==> config.mk <==
export PLATFORM = asap7
export DESIGN_NAME = kb_led_ctrl_flat
export DESIGN_NICKNAME = d
export VERILOG_FILES = /design/src/rtl/kb_pkg.sv /design/src/rtl/kb_led_ctrl_if.sv /design/src/rtl/kb_timeout_counter.sv /design/src/rtl/kb_led_ctrl.sv /design/src/flat_wrapper.sv
export SDC_FILE = /design/constraint.sdc
export NUM_CORES = 1
export LEC_CHECK = 0
export BUFFER_PORTS_ARGS = -buffer_cell BUFx4_ASAP7_75t_R
export CAP_MARGIN = 20
export CORE_MARGIN = 1
export CORE_UTILIZATION = 35
export CORNER = BC
export CTS_CLUSTER_DIAMETER = 15
export DETAILED_ROUTE_END_ITERATION = 12
export HOLD_SLACK_MARGIN = 12.0
export SLEW_MARGIN = 20
export SYNTH_ARGS = -nofsm -noshare
export SYNTH_HDL_FRONTEND = slang
export SYNTH_SLANG_ARGS = --single-unit
==> constraint.sdc <==
# times in ps, capacitances in fF
create_clock -name clk -period 580 [get_ports clk]
set_input_delay 58 -clock clk [delete_from_list [all_inputs] [get_ports clk]]
set_output_delay 58 -clock clk [all_outputs]
set_load 5 [all_outputs]
==> src/rtl/kb_pkg.sv <==
// Shared PS/2 keyboard command codes, LED bit positions and controller state encoding.
// Pure declarations, no latency or flow control of its own.
package kb_pkg;

  localparam logic [7:0] KB_CMD_SET_LED = 8'hED;
  localparam logic [7:0] KB_ACK         = 8'hFA;
  localparam logic [7:0] KB_RESEND      = 8'hFE;

  localparam int LED_CAPS   = 2;
  localparam int LED_NUM    = 1;
  localparam int LED_SCROLL = 0;

  typedef enum logic [2:0] {
    ST_IDLE      = 3'd0,
    ST_CMD       = 3'd1,
    ST_WAIT_ACK1 = 3'd2,
    ST_ARG       = 3'd3,
    ST_WAIT_ACK2 = 3'd4
  } state_t;

  function automatic logic [7:0] led_mask(input logic [2:0] leds);
    return {5'b0, leds[LED_CAPS], leds[LED_NUM], leds[LED_SCROLL]};
  endfunction

  function automatic logic is_ack_or_resend(input logic [7:0] b);
    return (b == KB_ACK) || (b == KB_RESEND);
  endfunction

endpackage

==> src/rtl/kb_led_ctrl_if.sv <==
// Byte, LED and transmitter signals between the LED controller and its host-side neighbours.
// Wires only; the transmitter side backpressures through i_tx_ready.
interface kb_led_ctrl_if;
  logic [2:0] i_leds;
  logic       i_byte_en;
  logic [7:0] i_byte;
  logic       i_tx_ready;
  logic       o_tx_en;
  logic [7:0] o_tx_byte;
  logic       o_byte_en;
  logic [7:0] o_byte;
  logic       o_busy;
  logic       o_err;
  logic [2:0] o_leds_applied;

  modport master (
    output i_leds, i_byte_en, i_byte, i_tx_ready,
    input  o_tx_en, o_tx_byte, o_byte_en, o_byte, o_busy, o_err, o_leds_applied
  );

  modport slave (
    input  i_leds, i_byte_en, i_byte, i_tx_ready,
    output o_tx_en, o_tx_byte, o_byte_en, o_byte, o_busy, o_err, o_leds_applied
  );
endinterface

==> src/rtl/kb_timeout_counter.sv <==
// Ack timeout counter: o_expired is combinational once the count reaches LIMIT-1 while enabled.
// Saturates at LIMIT-1 (no wrap); i_clr restarts the count from zero.
module kb_timeout_counter #(
  parameter int WIDTH = 8,
  parameter int LIMIT = 100
) (
  input  logic clk,
  input  logic i_sclr,
  input  logic i_clr,
  input  logic i_en,
  output logic o_expired
);

  localparam logic [WIDTH-1:0] LAST = WIDTH'(LIMIT - 1);

  logic [WIDTH-1:0] count;

  always_ff @(posedge clk) begin
    if (i_sclr || i_clr) begin
      count <= '0;
    end else if (i_en && (count != LAST)) begin
      count <= count + WIDTH'(1);
    end
  end

  assign o_expired = i_en && (count == LAST);

endmodule

==> src/rtl/kb_led_ctrl.sv <==
// Keeps keyboard lock LEDs in sync via the ED/mask/ack exchange and filters acks out of the byte stream.
// Filtered bytes and tx requests are registered (1 cycle); transmit waits on i_tx_ready without timing out.
module kb_led_ctrl
  import kb_pkg::*;
#(
  parameter int TIMEOUT_CYCLES = 2500000,
  parameter int MAX_RETRY      = 3
) (
  input logic          clk,
  input logic          i_sclr,
  kb_led_ctrl_if.slave bus
);

  localparam int TW = $clog2(TIMEOUT_CYCLES + 1);
  localparam int RW = $clog2(MAX_RETRY + 1);

  state_t        state_q, state_d;
  logic [2:0]    target_q, target_d;
  logic [2:0]    failed_q, failed_d;
  logic [2:0]    applied_q, applied_d;
  logic [RW-1:0] retry_q, retry_d;
  logic          err_q, err_d;
  logic          tx_en_q, tx_en_d;
  logic [7:0]    tx_byte_q, tx_byte_d;
  logic          byte_en_q, byte_en_d;
  logic [7:0]    byte_q;
  logic          in_wait, timer_clr, expired, got_ack, got_resend;

  assign in_wait    = (state_q == ST_WAIT_ACK1) || (state_q == ST_WAIT_ACK2);
  assign got_ack    = bus.i_byte_en && (bus.i_byte == KB_ACK);
  assign got_resend = bus.i_byte_en && (bus.i_byte == KB_RESEND);

  kb_timeout_counter #(
    .WIDTH (TW),
    .LIMIT (TIMEOUT_CYCLES)
  ) u_timeout (
    .clk       (clk),
    .i_sclr    (i_sclr),
    .i_clr     (timer_clr),
    .i_en      (in_wait),
    .o_expired (expired)
  );

  always_comb begin
    state_d   = state_q;
    target_d  = target_q;
    failed_d  = failed_q;
    applied_d = applied_q;
    retry_d   = retry_q;
    err_d     = err_q;
    tx_en_d   = 1'b0;
    tx_byte_d = tx_byte_q;
    timer_clr = 1'b0;
    byte_en_d = bus.i_byte_en && !(in_wait && is_ack_or_resend(bus.i_byte));

    case (state_q)
      ST_IDLE: begin
        // A target that already failed is not retried until the request changes.
        if ((bus.i_leds != applied_q) && !(err_q && (bus.i_leds == failed_q))) begin
          target_d = bus.i_leds;
          retry_d  = '0;
          state_d  = ST_CMD;
        end
      end
      ST_CMD, ST_ARG: begin
        if (bus.i_tx_ready) begin
          tx_en_d   = 1'b1;
          timer_clr = 1'b1;
          if (state_q == ST_CMD) begin
            tx_byte_d = KB_CMD_SET_LED;
            state_d   = ST_WAIT_ACK1;
          end else begin
            tx_byte_d = led_mask(target_q);
            state_d   = ST_WAIT_ACK2;
          end
        end
      end
      ST_WAIT_ACK1, ST_WAIT_ACK2: begin
        if (got_ack) begin
          if (state_q == ST_WAIT_ACK1) begin
            retry_d = '0;
            state_d = ST_ARG;
          end else begin
            applied_d = target_q;
            err_d     = 1'b0;
            state_d   = ST_IDLE;
          end
        end else if (got_resend || (!bus.i_byte_en && expired)) begin
          if (retry_q == RW'(MAX_RETRY)) begin
            err_d    = 1'b1;
            failed_d = target_q;
            state_d  = ST_IDLE;
          end else begin
            retry_d = retry_q + RW'(1);
            state_d = (state_q == ST_WAIT_ACK1) ? ST_CMD : ST_ARG;
          end
        end
      end
      default: state_d = ST_IDLE;
    endcase
  end

  always_ff @(posedge clk) begin
    if (i_sclr) begin
      state_q   <= ST_IDLE;
      target_q  <= '0;
      failed_q  <= '0;
      applied_q <= '0;
      retry_q   <= '0;
      err_q     <= 1'b0;
      tx_en_q   <= 1'b0;
      tx_byte_q <= '0;
      byte_en_q <= 1'b0;
      byte_q    <= '0;
    end else begin
      state_q   <= state_d;
      target_q  <= target_d;
      failed_q  <= failed_d;
      applied_q <= applied_d;
      retry_q   <= retry_d;
      err_q     <= err_d;
      tx_en_q   <= tx_en_d;
      tx_byte_q <= tx_byte_d;
      byte_en_q <= byte_en_d;
      if (byte_en_d) begin
        byte_q <= bus.i_byte;
      end
    end
  end

  assign bus.o_tx_en        = tx_en_q;
  assign bus.o_tx_byte      = tx_byte_q;
  assign bus.o_byte_en      = byte_en_q;
  assign bus.o_byte         = byte_q;
  assign bus.o_busy         = (state_q != ST_IDLE);
  assign bus.o_err          = err_q;
  assign bus.o_leds_applied = applied_q;

endmodule

==> src/flat_wrapper.sv <==
// flat-port wrapper written by rule: the top's interface ports become plain ports
module kb_led_ctrl_flat import kb_pkg::*;
#(
  parameter int TIMEOUT_CYCLES = 2500000,
  parameter int MAX_RETRY      = 3
)
  (clk, i_sclr, bus_i_leds, bus_i_byte_en, bus_i_byte, bus_i_tx_ready, bus_o_tx_en, bus_o_tx_byte, bus_o_byte_en, bus_o_byte, bus_o_busy, bus_o_err, bus_o_leds_applied);
  kb_led_ctrl_if bus_i ();
  input logic clk;
  input logic i_sclr;
  input wire logic [$bits(bus_i.i_leds)-1:0] bus_i_leds;
  input wire logic [$bits(bus_i.i_byte_en)-1:0] bus_i_byte_en;
  input wire logic [$bits(bus_i.i_byte)-1:0] bus_i_byte;
  input wire logic [$bits(bus_i.i_tx_ready)-1:0] bus_i_tx_ready;
  output wire logic [$bits(bus_i.o_tx_en)-1:0] bus_o_tx_en;
  output wire logic [$bits(bus_i.o_tx_byte)-1:0] bus_o_tx_byte;
  output wire logic [$bits(bus_i.o_byte_en)-1:0] bus_o_byte_en;
  output wire logic [$bits(bus_i.o_byte)-1:0] bus_o_byte;
  output wire logic [$bits(bus_i.o_busy)-1:0] bus_o_busy;
  output wire logic [$bits(bus_i.o_err)-1:0] bus_o_err;
  output wire logic [$bits(bus_i.o_leds_applied)-1:0] bus_o_leds_applied;
  assign bus_i.i_leds = bus_i_leds;
  assign bus_i.i_byte_en = bus_i_byte_en;
  assign bus_i.i_byte = bus_i_byte;
  assign bus_i.i_tx_ready = bus_i_tx_ready;
  assign bus_o_tx_en = bus_i.o_tx_en;
  assign bus_o_tx_byte = bus_i.o_tx_byte;
  assign bus_o_byte_en = bus_i.o_byte_en;
  assign bus_o_byte = bus_i.o_byte;
  assign bus_o_busy = bus_i.o_busy;
  assign bus_o_err = bus_i.o_err;
  assign bus_o_leds_applied = bus_i.o_leds_applied;
  kb_led_ctrl #(.TIMEOUT_CYCLES(TIMEOUT_CYCLES), .MAX_RETRY(MAX_RETRY)) u_core (.clk(clk), .i_sclr(i_sclr), .bus(bus_i));
endmodule
==> impl_metrics.toml, run 1 <==
[worst_setup_path]
family_of_cells_with_the_greatest_summed_delay_on_the_critical_path = "simple AND/OR/NAND/NOR gates"
cp-startpoint = "u_core.u_timeout.count[0]"
crit_chain = "OR4x1, OR5x1, OR5x2, OR3x2, XOR2x2, AND2x4"
critPathMaxStageDelay_ps = 53
critical-path-slowest-cell = "DFFHQNx1_ASAP7_75t_R"
setup.worst_path.end_class = "flop"
crit_path_max_fanout = 10
cp.required_ps = 617
cp.buffers_inverters = 0
worstSetupPathType = "flop to flop"
kind_of_start_point_of_the_critical_path = "flop"
r2r_start = "u_core.u_timeout.count[0]"
critPathArrivalTime_ps = 309

[floorplan]
die-height_um = 12.77
start_util_pct = 36.05
core.rowCount = 39
ios = 38
chipWidth_um = 12.77
floorplan.die_area_um2 = 163.0
floorplan.core_area_um2 = 112.6

[worst_hold_path]
hold_path.startpoint = "i_sclr"
min_path_type = "primary input to flop"

[status]
status = "complete, no violations"

[final_layout]
syn_to_final_growth_pct = 13.94
insertedDiodeCount = 0
final_design_area_no_fill_um2 = 46.25
share_of_post_route_cells_with_drive_strength_above_1_pct = 33.72
final_net_count = 361
filler_cell_count = 578
layout_common_cells = "INVx1_ASAP7_75t_R, DFFHQNx1_ASAP7_75t_R, BUFx4_ASAP7_75t_R"
finish.cell_count_without_fillers = 425
layout_commonest_cell = "INVx1_ASAP7_75t_R"
layout.core_utilization_pct = 41.08

[global_route]
wire_length_of_the_first_global_routing_pass_mm = 1.244
globalRouteTotalUtil_pct = 5.713
first_global_vias = 2670
grt_start_max_net_pins = 25
overflow = 0

[placement]
cell_count_after_placement = 417
placedInstanceArea_um2 = 45.08
portBuffers = 36
hpwlAfterDp_um = 571.6
finalWeightedCongestion = 0.5302

[clock_tree]
tritoncts_num_sinks = 51
path_clk_slew_ps = 24
cts_resized = 0
h-tree-depth = 2
max-clock-path-buffers = 2
worstSkewPairLatency_ps = 45
cts_tree = "done"
post-cts-setup-buffers = 0
cts-buffers-inserted = 5
cts_hold_buffers = 0
clock-root-buffer = "BUFx4_ASAP7_75t_R"

[power]
power.switching_fraction_pct = 28.27
total_power_w = 0.0003008
p_leak_nw = 28.56
clock_power_share_pct = 31.9
combinationalPowerShare_pct = 19.7
vdd_ir_drop_max_v = 0.002029
pwr_density_cell_nw_per_um2 = 6504
cell_internal_power_w = 0.0002158
power.switching_w = 0.00008502
sequential_cell_fraction_of_total_power_pct = 48.4

[synthesis]
ys.flop_type = "DFFHQNx1_ASAP7_75t_R"
number_of_distinct_library_cells_after_synthesis = 35
synth_sequential_area_ratio_pct = 36.64
synth_async_sr_flop_share_pct = 0
avgSynthCellArea_um2 = 0.1261
syn_inst = 322
post_synth_instance_area_um2 = 40.59
synthesis.yosys.warnings = 1
synth-seq-cells = 51
synth.net_count = 337

[sta]
fin_tns_setup_ps = 0
clock-skew-final_ps = 3.539
final.period_utilization_pct = 46.73
timing.max_slew.rel_slack_pct = 66.89
final-max-slew-violation-count = 0
worstMarginPinSlew_ps = 106.0
hold_violations = 0
report.final.setup_viol = 0
min_period_ps = 271.1
achievable-frequency_mhz = 3689
grt_setup_unrepaired = "false"

[drt]
viasPerCell = 6.706
post_drt_wl_per_cell_um = 1.784
drt_drc_violations_left = 0
drtIter0Drc = 42
num_vias = 2850
drt_pass1_iterations = 4
detail_route.wirelength_um = 758
route.antenna.remaining_nets = 0

[job]
max_cap_violations = 0
## synthesized netlist by cell type (all sizes together) (9+ instances only)
master | instances | area (um2)
INV | 52 | 2.274
DFFHQN | 51 | 14.87
OA211 | 23 | 2.683
NAND2 | 21 | 1.837
AND3 | 19 | 1.677
BUF | 19 | 1.458
OR3 | 15 | 1.385
NOR2 | 13 | 1.137
AO21 | 12 | 1.050
OR4 | 11 | 1.123
AND2 | 10 | 0.9331
OR2 | 9 | 0.7873
## per-stage QoR
step	hold slack, ps	setup slack, ps
after floorplan	42.68	319.4
after global placement	45.10	309.0
after detailed placement	44.84	307.4
after CTS	31.13	309.9
after global routing	31.35	304.2
final	31.62	308.9
## power groups by stage
| stage | clock [W] | combinational (W) | sequential (W) |
|---|---|---|---|
| 2_1_floorplan | 0 | 0.0000490 | 0.000148 |
| 5_1_grt | 0.000101 | 0.0000618 | 0.000146 |
| 6_report | 0.0000960 | 0.0000591 | 0.000146 |
| 3_3_place_gp | 0 | 0.0000589 | 0.000151 |
| 4_1_cts | 0.0000973 | 0.0000594 | 0.000146 |
| 3_5_place_dp | 0 | 0.0000592 | 0.000151 |
## worst paths after layout
path / to / slack [ps] / depth (start not counted)
max: u_core.u_timeout.count[20] / 309 / 6
min reg2reg: u_core.u_timeout.count[11] / 45 / 1
min: u_core.failed_q[2] / 32 / 2
max reg2reg: u_core.u_timeout.count[20] / 309 / 6
## worst register-to-register path: cells and delay by family (launching register included)
family / cells / stage delay (ps)
flops: 1 / 53
xor+xnor: 1 / 27
simple gates: 5 / 185
## flip-flops by register name (all words and copies together), names as in the netlist
register                   flops
u_core.failed_q                3
u_core.bus.o_byte_en           1
u_core.retry_q                 2
u_core.bus.o_err               1
u_core.bus.o_leds_applied      3
u_core.state_q                 3
u_core.bus.o_byte              8
u_core.target_q                3
u_core.u_timeout.count        22
u_core.bus.o_tx_en             1
u_core.bus.o_tx_byte           4
## metal layers
layer | GRT usage [%] | wire length [um] | up-vias
M1 | - | - | 1163
M2 | 14.33 | 349 | 1556
M3 | 10.89 | 351 | 111
M4 | 1.433 | 42 | 20
M5 | 1.229 | 15 | 0
M6 | 0 | 0 | 0
M7 | 0 | 0 | -
## cells by family (layout without fill, tap and decap cells)
| logic type | count (synthesis) | after routing | synth area share [%] |
|---|---|---|---|
| simple gates | 123 | 123 | 29.42 |
| buf+inv | 71 | 96 | 9.195 |
| compound gates | 65 | 65 | 20.29 |
| flops | 51 | 51 | 36.64 |
| xor+xnor | 11 | 11 | 4.346 |
| other cells | 1 | 1 | 0.1078 |
## final cells by class
class | count | area, um2 | area share, %
Inverter | 52 | 2.274 | 4.918
Tie cell | 1 | 0.04374 | 0.09458
Tap cell | 78 | 2.274 | 4.918
Clock buffer | 7 | 1.064 | 2.301
Multi-Input combinational cell | 199 | 21.94 | 47.45
Sequential cell | 51 | 14.87 | 32.16
Timing Repair Buffer | 36 | 3.674 | 7.945
Clock inverter | 1 | 0.1021 | 0.2207
Power figures use the tool's default switching activity.
==> run 2, diff against run 1 <==
==> constraint.sdc (replaced) <==
# times in ps, capacitances in fF
create_clock -name clk -period 280 [get_ports clk]
set_input_delay 28 -clock clk [delete_from_list [all_inputs] [get_ports clk]]
set_output_delay 28 -clock clk [all_outputs]
set_load 5 [all_outputs]
==> run 2 against run 1 <==
Routed wire length up 1.6%. Global-route usage about the same. Clock power up 41%. Count of clock-buffer cells in the layout down 1. Maximum frequency up 6.4%. Die area unchanged. Register-to-register slack worse by 280 ps. Total power up 88%. Largest power group unchanged.
==> impl_metrics.toml, run 2 (synthesis gave the netlist of run 1 again) <==
[placement]
pre_cts_ws_ps = 24.47
portBuffers = 36
hpwlAfterDp_um = 574.2
finalWeightedCongestion = 0.5418

[drt]
viasPerCell = 6.725
num_vias = 2959
drt_pass1_iterations = 3
drtIter0Drc = 62
route.antenna.remaining_nets = 0
detail_route.wirelength_um = 770
drt_drc_violations_left = 0
post_drt_wl_per_cell_um = 1.750

[final_layout]
share_of_post_route_cells_with_drive_strength_above_1_pct = 36.46
layout_common_cells = "INVx1_ASAP7_75t_R, DFFHQNx1_ASAP7_75t_R, BUFx4_ASAP7_75t_R"
max_flop_register = "u_core.u_timeout.count"
insertedDiodeCount = 0
multi_input_area_um2 = 21.94
max_reg_flops = 22
regArea_um2 = 14.87
final_net_count = 377
syn_to_final_growth_pct = 15.73
filler_cell_count = 563
layout.core_utilization_pct = 41.72
layout_commonest_cell = "INVx1_ASAP7_75t_R"

[sta]
grt_setup_unrepaired = "false"
timing.max_slew.rel_slack_pct = 72.15
achievable-frequency_mhz = 3925
report.final.setup_viol = 0
final-max-slew-violation-count = 0
worstMarginPinSlew_ps = 89.13
hold_violations = 0
finalWorstSetupSlack_ps = 25.24
fin_tns_setup_ps = 0
clock-skew-final_ps = 3.742
final.period_utilization_pct = 90.99
min_period_ps = 254.8

[floorplan]
die-height_um = 12.77
chipWidth_um = 12.77
ios = 38
floorplan.die_area_um2 = 163.0
core.rowCount = 39
start_util_pct = 36.05
floorplan.core_area_um2 = 112.6

[worst_setup_path]
crit_chain = "OR3x1, OR5x1, OR5x2, OR3x2, XOR2x2, AND2x4"
r2r_slack_ps = 25
r2r_cells = 6
cp.buffers_inverters = 0
family_of_cells_with_the_greatest_summed_delay_on_the_critical_path = "simple AND/OR/NAND/NOR gates"
crit_path_max_fanout = 6
cp.required_ps = 316
r2r_start = "u_core.u_timeout.count[4]"
kind_of_start_point_of_the_critical_path = "flop"
critPathMaxStageDelay_ps = 52
critical-path-slowest-cell = "DFFHQNx1_ASAP7_75t_R"
critPathArrivalTime_ps = 291
setup.worst_path.end_class = "flop"
worstSetupPathType = "flop to flop"
worstReg2RegEnd = "u_core.u_timeout.count[20]"

[power]
pwr_density_cell_nw_per_um2 = 12030
vdd_ir_drop_max_v = 0.003972
p_leak_nw = 29.14

[worst_hold_path]
worst_hold_path_ep = "u_core.bus.o_byte[1]"
hold_path.startpoint = "bus_i_byte[1]"
min_delay_path_depth = 2
min_path_type = "primary input to flop"

[global_route]
first_global_vias = 2666
grt_start_max_net_pins = 24
wire_length_of_the_first_global_routing_pass_mm = 1.256
overflow = 0
globalRouteTotalUtil_pct = 5.752

[job]
max_cap_violations = 0

[clock_tree]
worstSkewPairLatency_ps = 44
post-cts-setup-buffers = 0
max-clock-path-buffers = 2
cts-buffers-inserted = 5
path_clk_slew_ps = 22
clock-root-buffer = "BUFx4_ASAP7_75t_R"
tritoncts_num_sinks = 51
h-tree-depth = 2
cts_tree = "done"

[status]
status = "complete, no violations"
[run 2: cell count changes in the layout (fill, tap and decap cells not counted)]
cell	delta
BUFx3_ASAP7_75t_R	+5
INVx5_ASAP7_75t_R	-1
INVx3_ASAP7_75t_R	+1
BUFx4f_ASAP7_75t_R	-1
BUFx2_ASAP7_75t_R	+12
BUFx24_ASAP7_75t_R	-1
[run 2: layer usage]
layer,GRT usage [%],share of wire [%],up-vias,routed length [um]
M7,0,0,-,0
M2,14.43,44,1588,339
M4,1.433,7.5,18,58
M3,10.89,46,159,355
M1,-,-,1194,-
M6,0,0,0,0
M5,1.354,2.1,0,16
[run 2: worst register-to-register path: stages, from the launching register on]
cell	delay [ps]
DFFHQNx1_ASAP7_75t_R	52
OR3x1_ASAP7_75t_R	33
OR5x1_ASAP7_75t_R	41
OR5x2_ASAP7_75t_R	49
OR3x2_ASAP7_75t_R	32
XOR2x2_ASAP7_75t_R	27
AND2x4_ASAP7_75t_R	13
[run 2: worst max-delay path by stage]
stage	from	end	cells after the start
2_1_floorplan	u_core.u_timeout.count[0]	u_core.u_timeout.count[20]	7
3_3_place_gp	u_core.u_timeout.count[4]	u_core.u_timeout.count[20]	6
4_1_cts	u_core.u_timeout.count[4]	u_core.u_timeout.count[20]	6
6_report	u_core.u_timeout.count[4]	u_core.u_timeout.count[20]	6
5_1_grt	u_core.u_timeout.count[4]	u_core.u_timeout.count[20]	6
3_5_place_dp	u_core.u_timeout.count[4]	u_core.u_timeout.count[20]	6
[run 2: through the flow]
step	cells	total power, W	instance area [um2]	hold slack, ps
2_1_floorplan	322	0.0004086	40.59	39.08
3_3_place_gp	422	0.0004374	45.52	44.81
3_5_place_dp	422	0.0004374	45.52	44.76
4_1_cts	440	0.0005692	46.98	12.54
5_1_grt	440	0.0005819	46.98	12.17
6_report	440	0.0005654	46.98	13.82
[run 2: where the power goes]
part | switching, W | internal (W) | total [W] | leakage [nW]
Combinational | 0.0000697 | 0.0000610 | 0.000131 | 20.3
Sequential | 0.0000109 | 0.000288 | 0.000299 | 8.34
Clock | 0.0000857 | 0.0000498 | 0.000135 | 0.473
Total | 0.000166 | 0.000399 | 0.000565 | 29.1
[run 2: cell type report]
class	instances	area share (%)
multi-input combinational	199	46.71
sequential	51	31.66
clock inverter	1	0.1552
timing repair buffer	52	10.46
tap	78	4.842
tie	1	0.09311
inverter	52	4.842
clock buffer	6	1.241
[run 2: what timing repair did]
action | CTS | global route
endpoints found under the hold margin | 14 | 0
hold buffers | 11 | 0
gates resized for setup | 0 | 0
==> run 3, diff against run 2 <==
--- a/config.mk
+++ b/config.mk
@@ -16,4 +16,6 @@
 export SLEW_MARGIN = 20
 export SYNTH_ARGS = -nofsm -noshare
 export SYNTH_HDL_FRONTEND = slang
+export SYNTH_HIERARCHICAL = 1
+export SYNTH_MINIMUM_KEEP_SIZE = 0
 export SYNTH_SLANG_ARGS = --single-unit
==> run 3 against run 2 <==
Critical path depth grew 4. Count of clock-buffer cells in the layout grew 2. Combinational power grew 50%. Design area grew 0.71%. Final cell count grew 0.91%. Die area shrank 0.67%. Register-to-register slack gained 4 ps.
==> impl_metrics.toml, run 3 <==
[synthesis]
syn_inst = 319
synth-seq-cells = 51
synth.most_common_cell = "DFFHQNx1_ASAP7_75t_R"
post_synth_instance_area_um2 = 40.27
synthesis.yosys.warnings = 34
yosys.area_share.simple_pct = 32.33
ys.flop_type = "DFFHQNx1_ASAP7_75t_R"
combinational_family_with_the_most_area_after_synthesis = "simple AND/OR/NAND/NOR gates"
synth.net_count = 334
synthDominantAreaCellType = "DFFHQNx1_ASAP7_75t_R"
synth_commonest_cells = "DFFHQNx1_ASAP7_75t_R, INVx1_ASAP7_75t_R, NAND2x1_ASAP7_75t_R, OA211x2_ASAP7_75t_R, OR3x1_ASAP7_75t_R"
synth_sequential_area_ratio_pct = 36.93
synth_largest_type_area_fraction_pct = 36.93
synth_compound_gate_area_share_pct = 15.17
synth_async_sr_flop_share_pct = 0
synth-adder-area-share_pct = 0
synth_xor_area_share_pct = 6.807
avgSynthCellArea_um2 = 0.1262
number_of_distinct_library_cells_after_synthesis = 40
synth_area_leaders = "DFFHQNx1_ASAP7_75t_R, OA211x2_ASAP7_75t_R, NAND2x1_ASAP7_75t_R"

[worst_setup_path]
cp.required_ps = 325
r2r_slack_ps = 29
crit_path_max_fanout = 4
worstSetupPathType = "flop to flop"
critPathArrivalTime_ps = 295
kind_of_start_point_of_the_critical_path = "flop"
setup.worst_path.end_class = "flop"

[final_layout]
syn_to_final_growth_pct = 17.49
layout.core_utilization_pct = 42.02
insertedDiodeCount = 0
layout_common_cells = "DFFHQNx1_ASAP7_75t_R, INVx1_ASAP7_75t_R, BUFx4_ASAP7_75t_R"
max_flop_register = "u_core/u_timeout/count"
share_of_post_route_cells_with_drive_strength_above_1_pct = 40.98
filler_cell_count = 561
layout_commonest_cell = "DFFHQNx1_ASAP7_75t_R"
max_reg_flops = 22
final_net_count = 380

[clock_tree]
worstSkewPairLatency_ps = 44
h-tree-depth = 2
path_clk_slew_ps = 22
cts-buffers-inserted = 5
cts_hold_buffers = 12
tritoncts_num_sinks = 51
cts_tree = "done"
cts_resized = 0
post-cts-setup-buffers = 0
clock-root-buffer = "BUFx4_ASAP7_75t_R"
max-clock-path-buffers = 2

[global_route]
overflow = 0
grt_start_max_net_pins = 27
wire_length_of_the_first_global_routing_pass_mm = 1.213
first_global_vias = 2692
globalRouteTotalUtil_pct = 5.567

[drt]
route.antenna.remaining_nets = 0
viasPerCell = 6.205
post_drt_wl_per_cell_um = 1.604
num_vias = 2755
drt_pass1_iterations = 3
drtIter0Drc = 68
detail_route.wirelength_um = 712
drt_drc_violations_left = 0

[floorplan]
start_util_pct = 35.77
core.rowCount = 39
floorplan.die_area_um2 = 162.0
chipWidth_um = 12.73
ios = 38
die-height_um = 12.73
floorplan.core_area_um2 = 112.6

[placement]
finalWeightedCongestion = 0.5500
portBuffers = 36
hpwlAfterDp_um = 540.6
pre_cts_ws_ps = 24.58

[sta]
min_period_ps = 250.8
finalWorstSetupSlack_ps = 29.21
worstMarginPinSlew_ps = 109.3
final-max-slew-violation-count = 0
hold_violations = 0
report.final.setup_viol = 0
clock-skew-final_ps = 2.706
final.period_utilization_pct = 89.57
timing.max_slew.rel_slack_pct = 65.85
grt_setup_unrepaired = "false"
achievable-frequency_mhz = 3987
fin_tns_setup_ps = 0

[power]
pwr_density_cell_nw_per_um2 = 14310
p_leak_nw = 30.36
total_power_w = 0.0006769
vdd_ir_drop_max_v = 0.004615

[status]
status = "complete, no violations"

[job]
max_cap_violations = 0

[worst_hold_path]
min_path_type = "primary input to flop"
## run 3: per-layer routing
| layer | wire (um) | share of wire, % | GRT usage (%) |
|---|---|---|---|
| M7 | 0 | 0 | 0 |
| M6 | 0 | 0 | 0 |
| M5 | 20 | 2.8 | 1.538 |
| M4 | 37 | 5.2 | 1.514 |
| M3 | 332 | 47 | 10.93 |
| M2 | 321 | 45 | 13.17 |
## run 3: report_power, final
part / internal (W) / switching (W)
clock network: 0.0000763 / 0.0000875
logic: 0.0000879 / 0.000109
registers: 0.000301 / 0.0000153
total: 0.000465 / 0.000212
## run 3: kinds of logic after synthesis
group           after synthesis
compound gates               54
xor+xnor                     17
buf+inv                      65
flops                        51
other cells                   1
simple gates                131
## run 3: stage by stage
stage,area [um2],hold WS [ps],instances
after floorplan,40.27,37.48,319
after global placement,45.55,43.52,424
after detailed placement,45.55,43.94,424
after CTS,47.31,12.47,444
after global routing,47.31,12.55,444
final,47.31,12.03,444
## run 3: final timing paths
path,from,depth (start not counted),to
min reg2reg,u_core/bus.o_err,1,u_core/bus.o_err
max,u_core/u_timeout/count[1],10,u_core/retry_q[1]
max reg2reg,u_core/u_timeout/count[1],10,u_core/retry_q[1]
min,i_sclr,3,u_core/bus.o_err
## run 3: worst max-delay path: stages (launching register included)
cell	delay, ps
DFFHQNx1_ASAP7_75t_R	45
OR2x2_ASAP7_75t_R	25
NOR2x1_ASAP7_75t_R	14
AND4x1_ASAP7_75t_R	23
AND4x1_ASAP7_75t_R	22
AND4x1_ASAP7_75t_R	21
AND2x2_ASAP7_75t_R	18
OAI21x1_ASAP7_75t_R	13
AO21x2_ASAP7_75t_R	25
AO22x1_ASAP7_75t_R	20
AO32x1_ASAP7_75t_R	23
## run 3: layout make-up
class                   count  area [um2]  area share [%]
multi-input cells         202       21.87           46.22
repair buffers             55       5.161           10.91
flip-flops and latches     51       14.87           31.43
clock buffers               8      0.8894           1.880
well taps                  78       2.274           4.807
tie cells                   1     0.04374         0.09245
inverters                  49       2.202           4.653
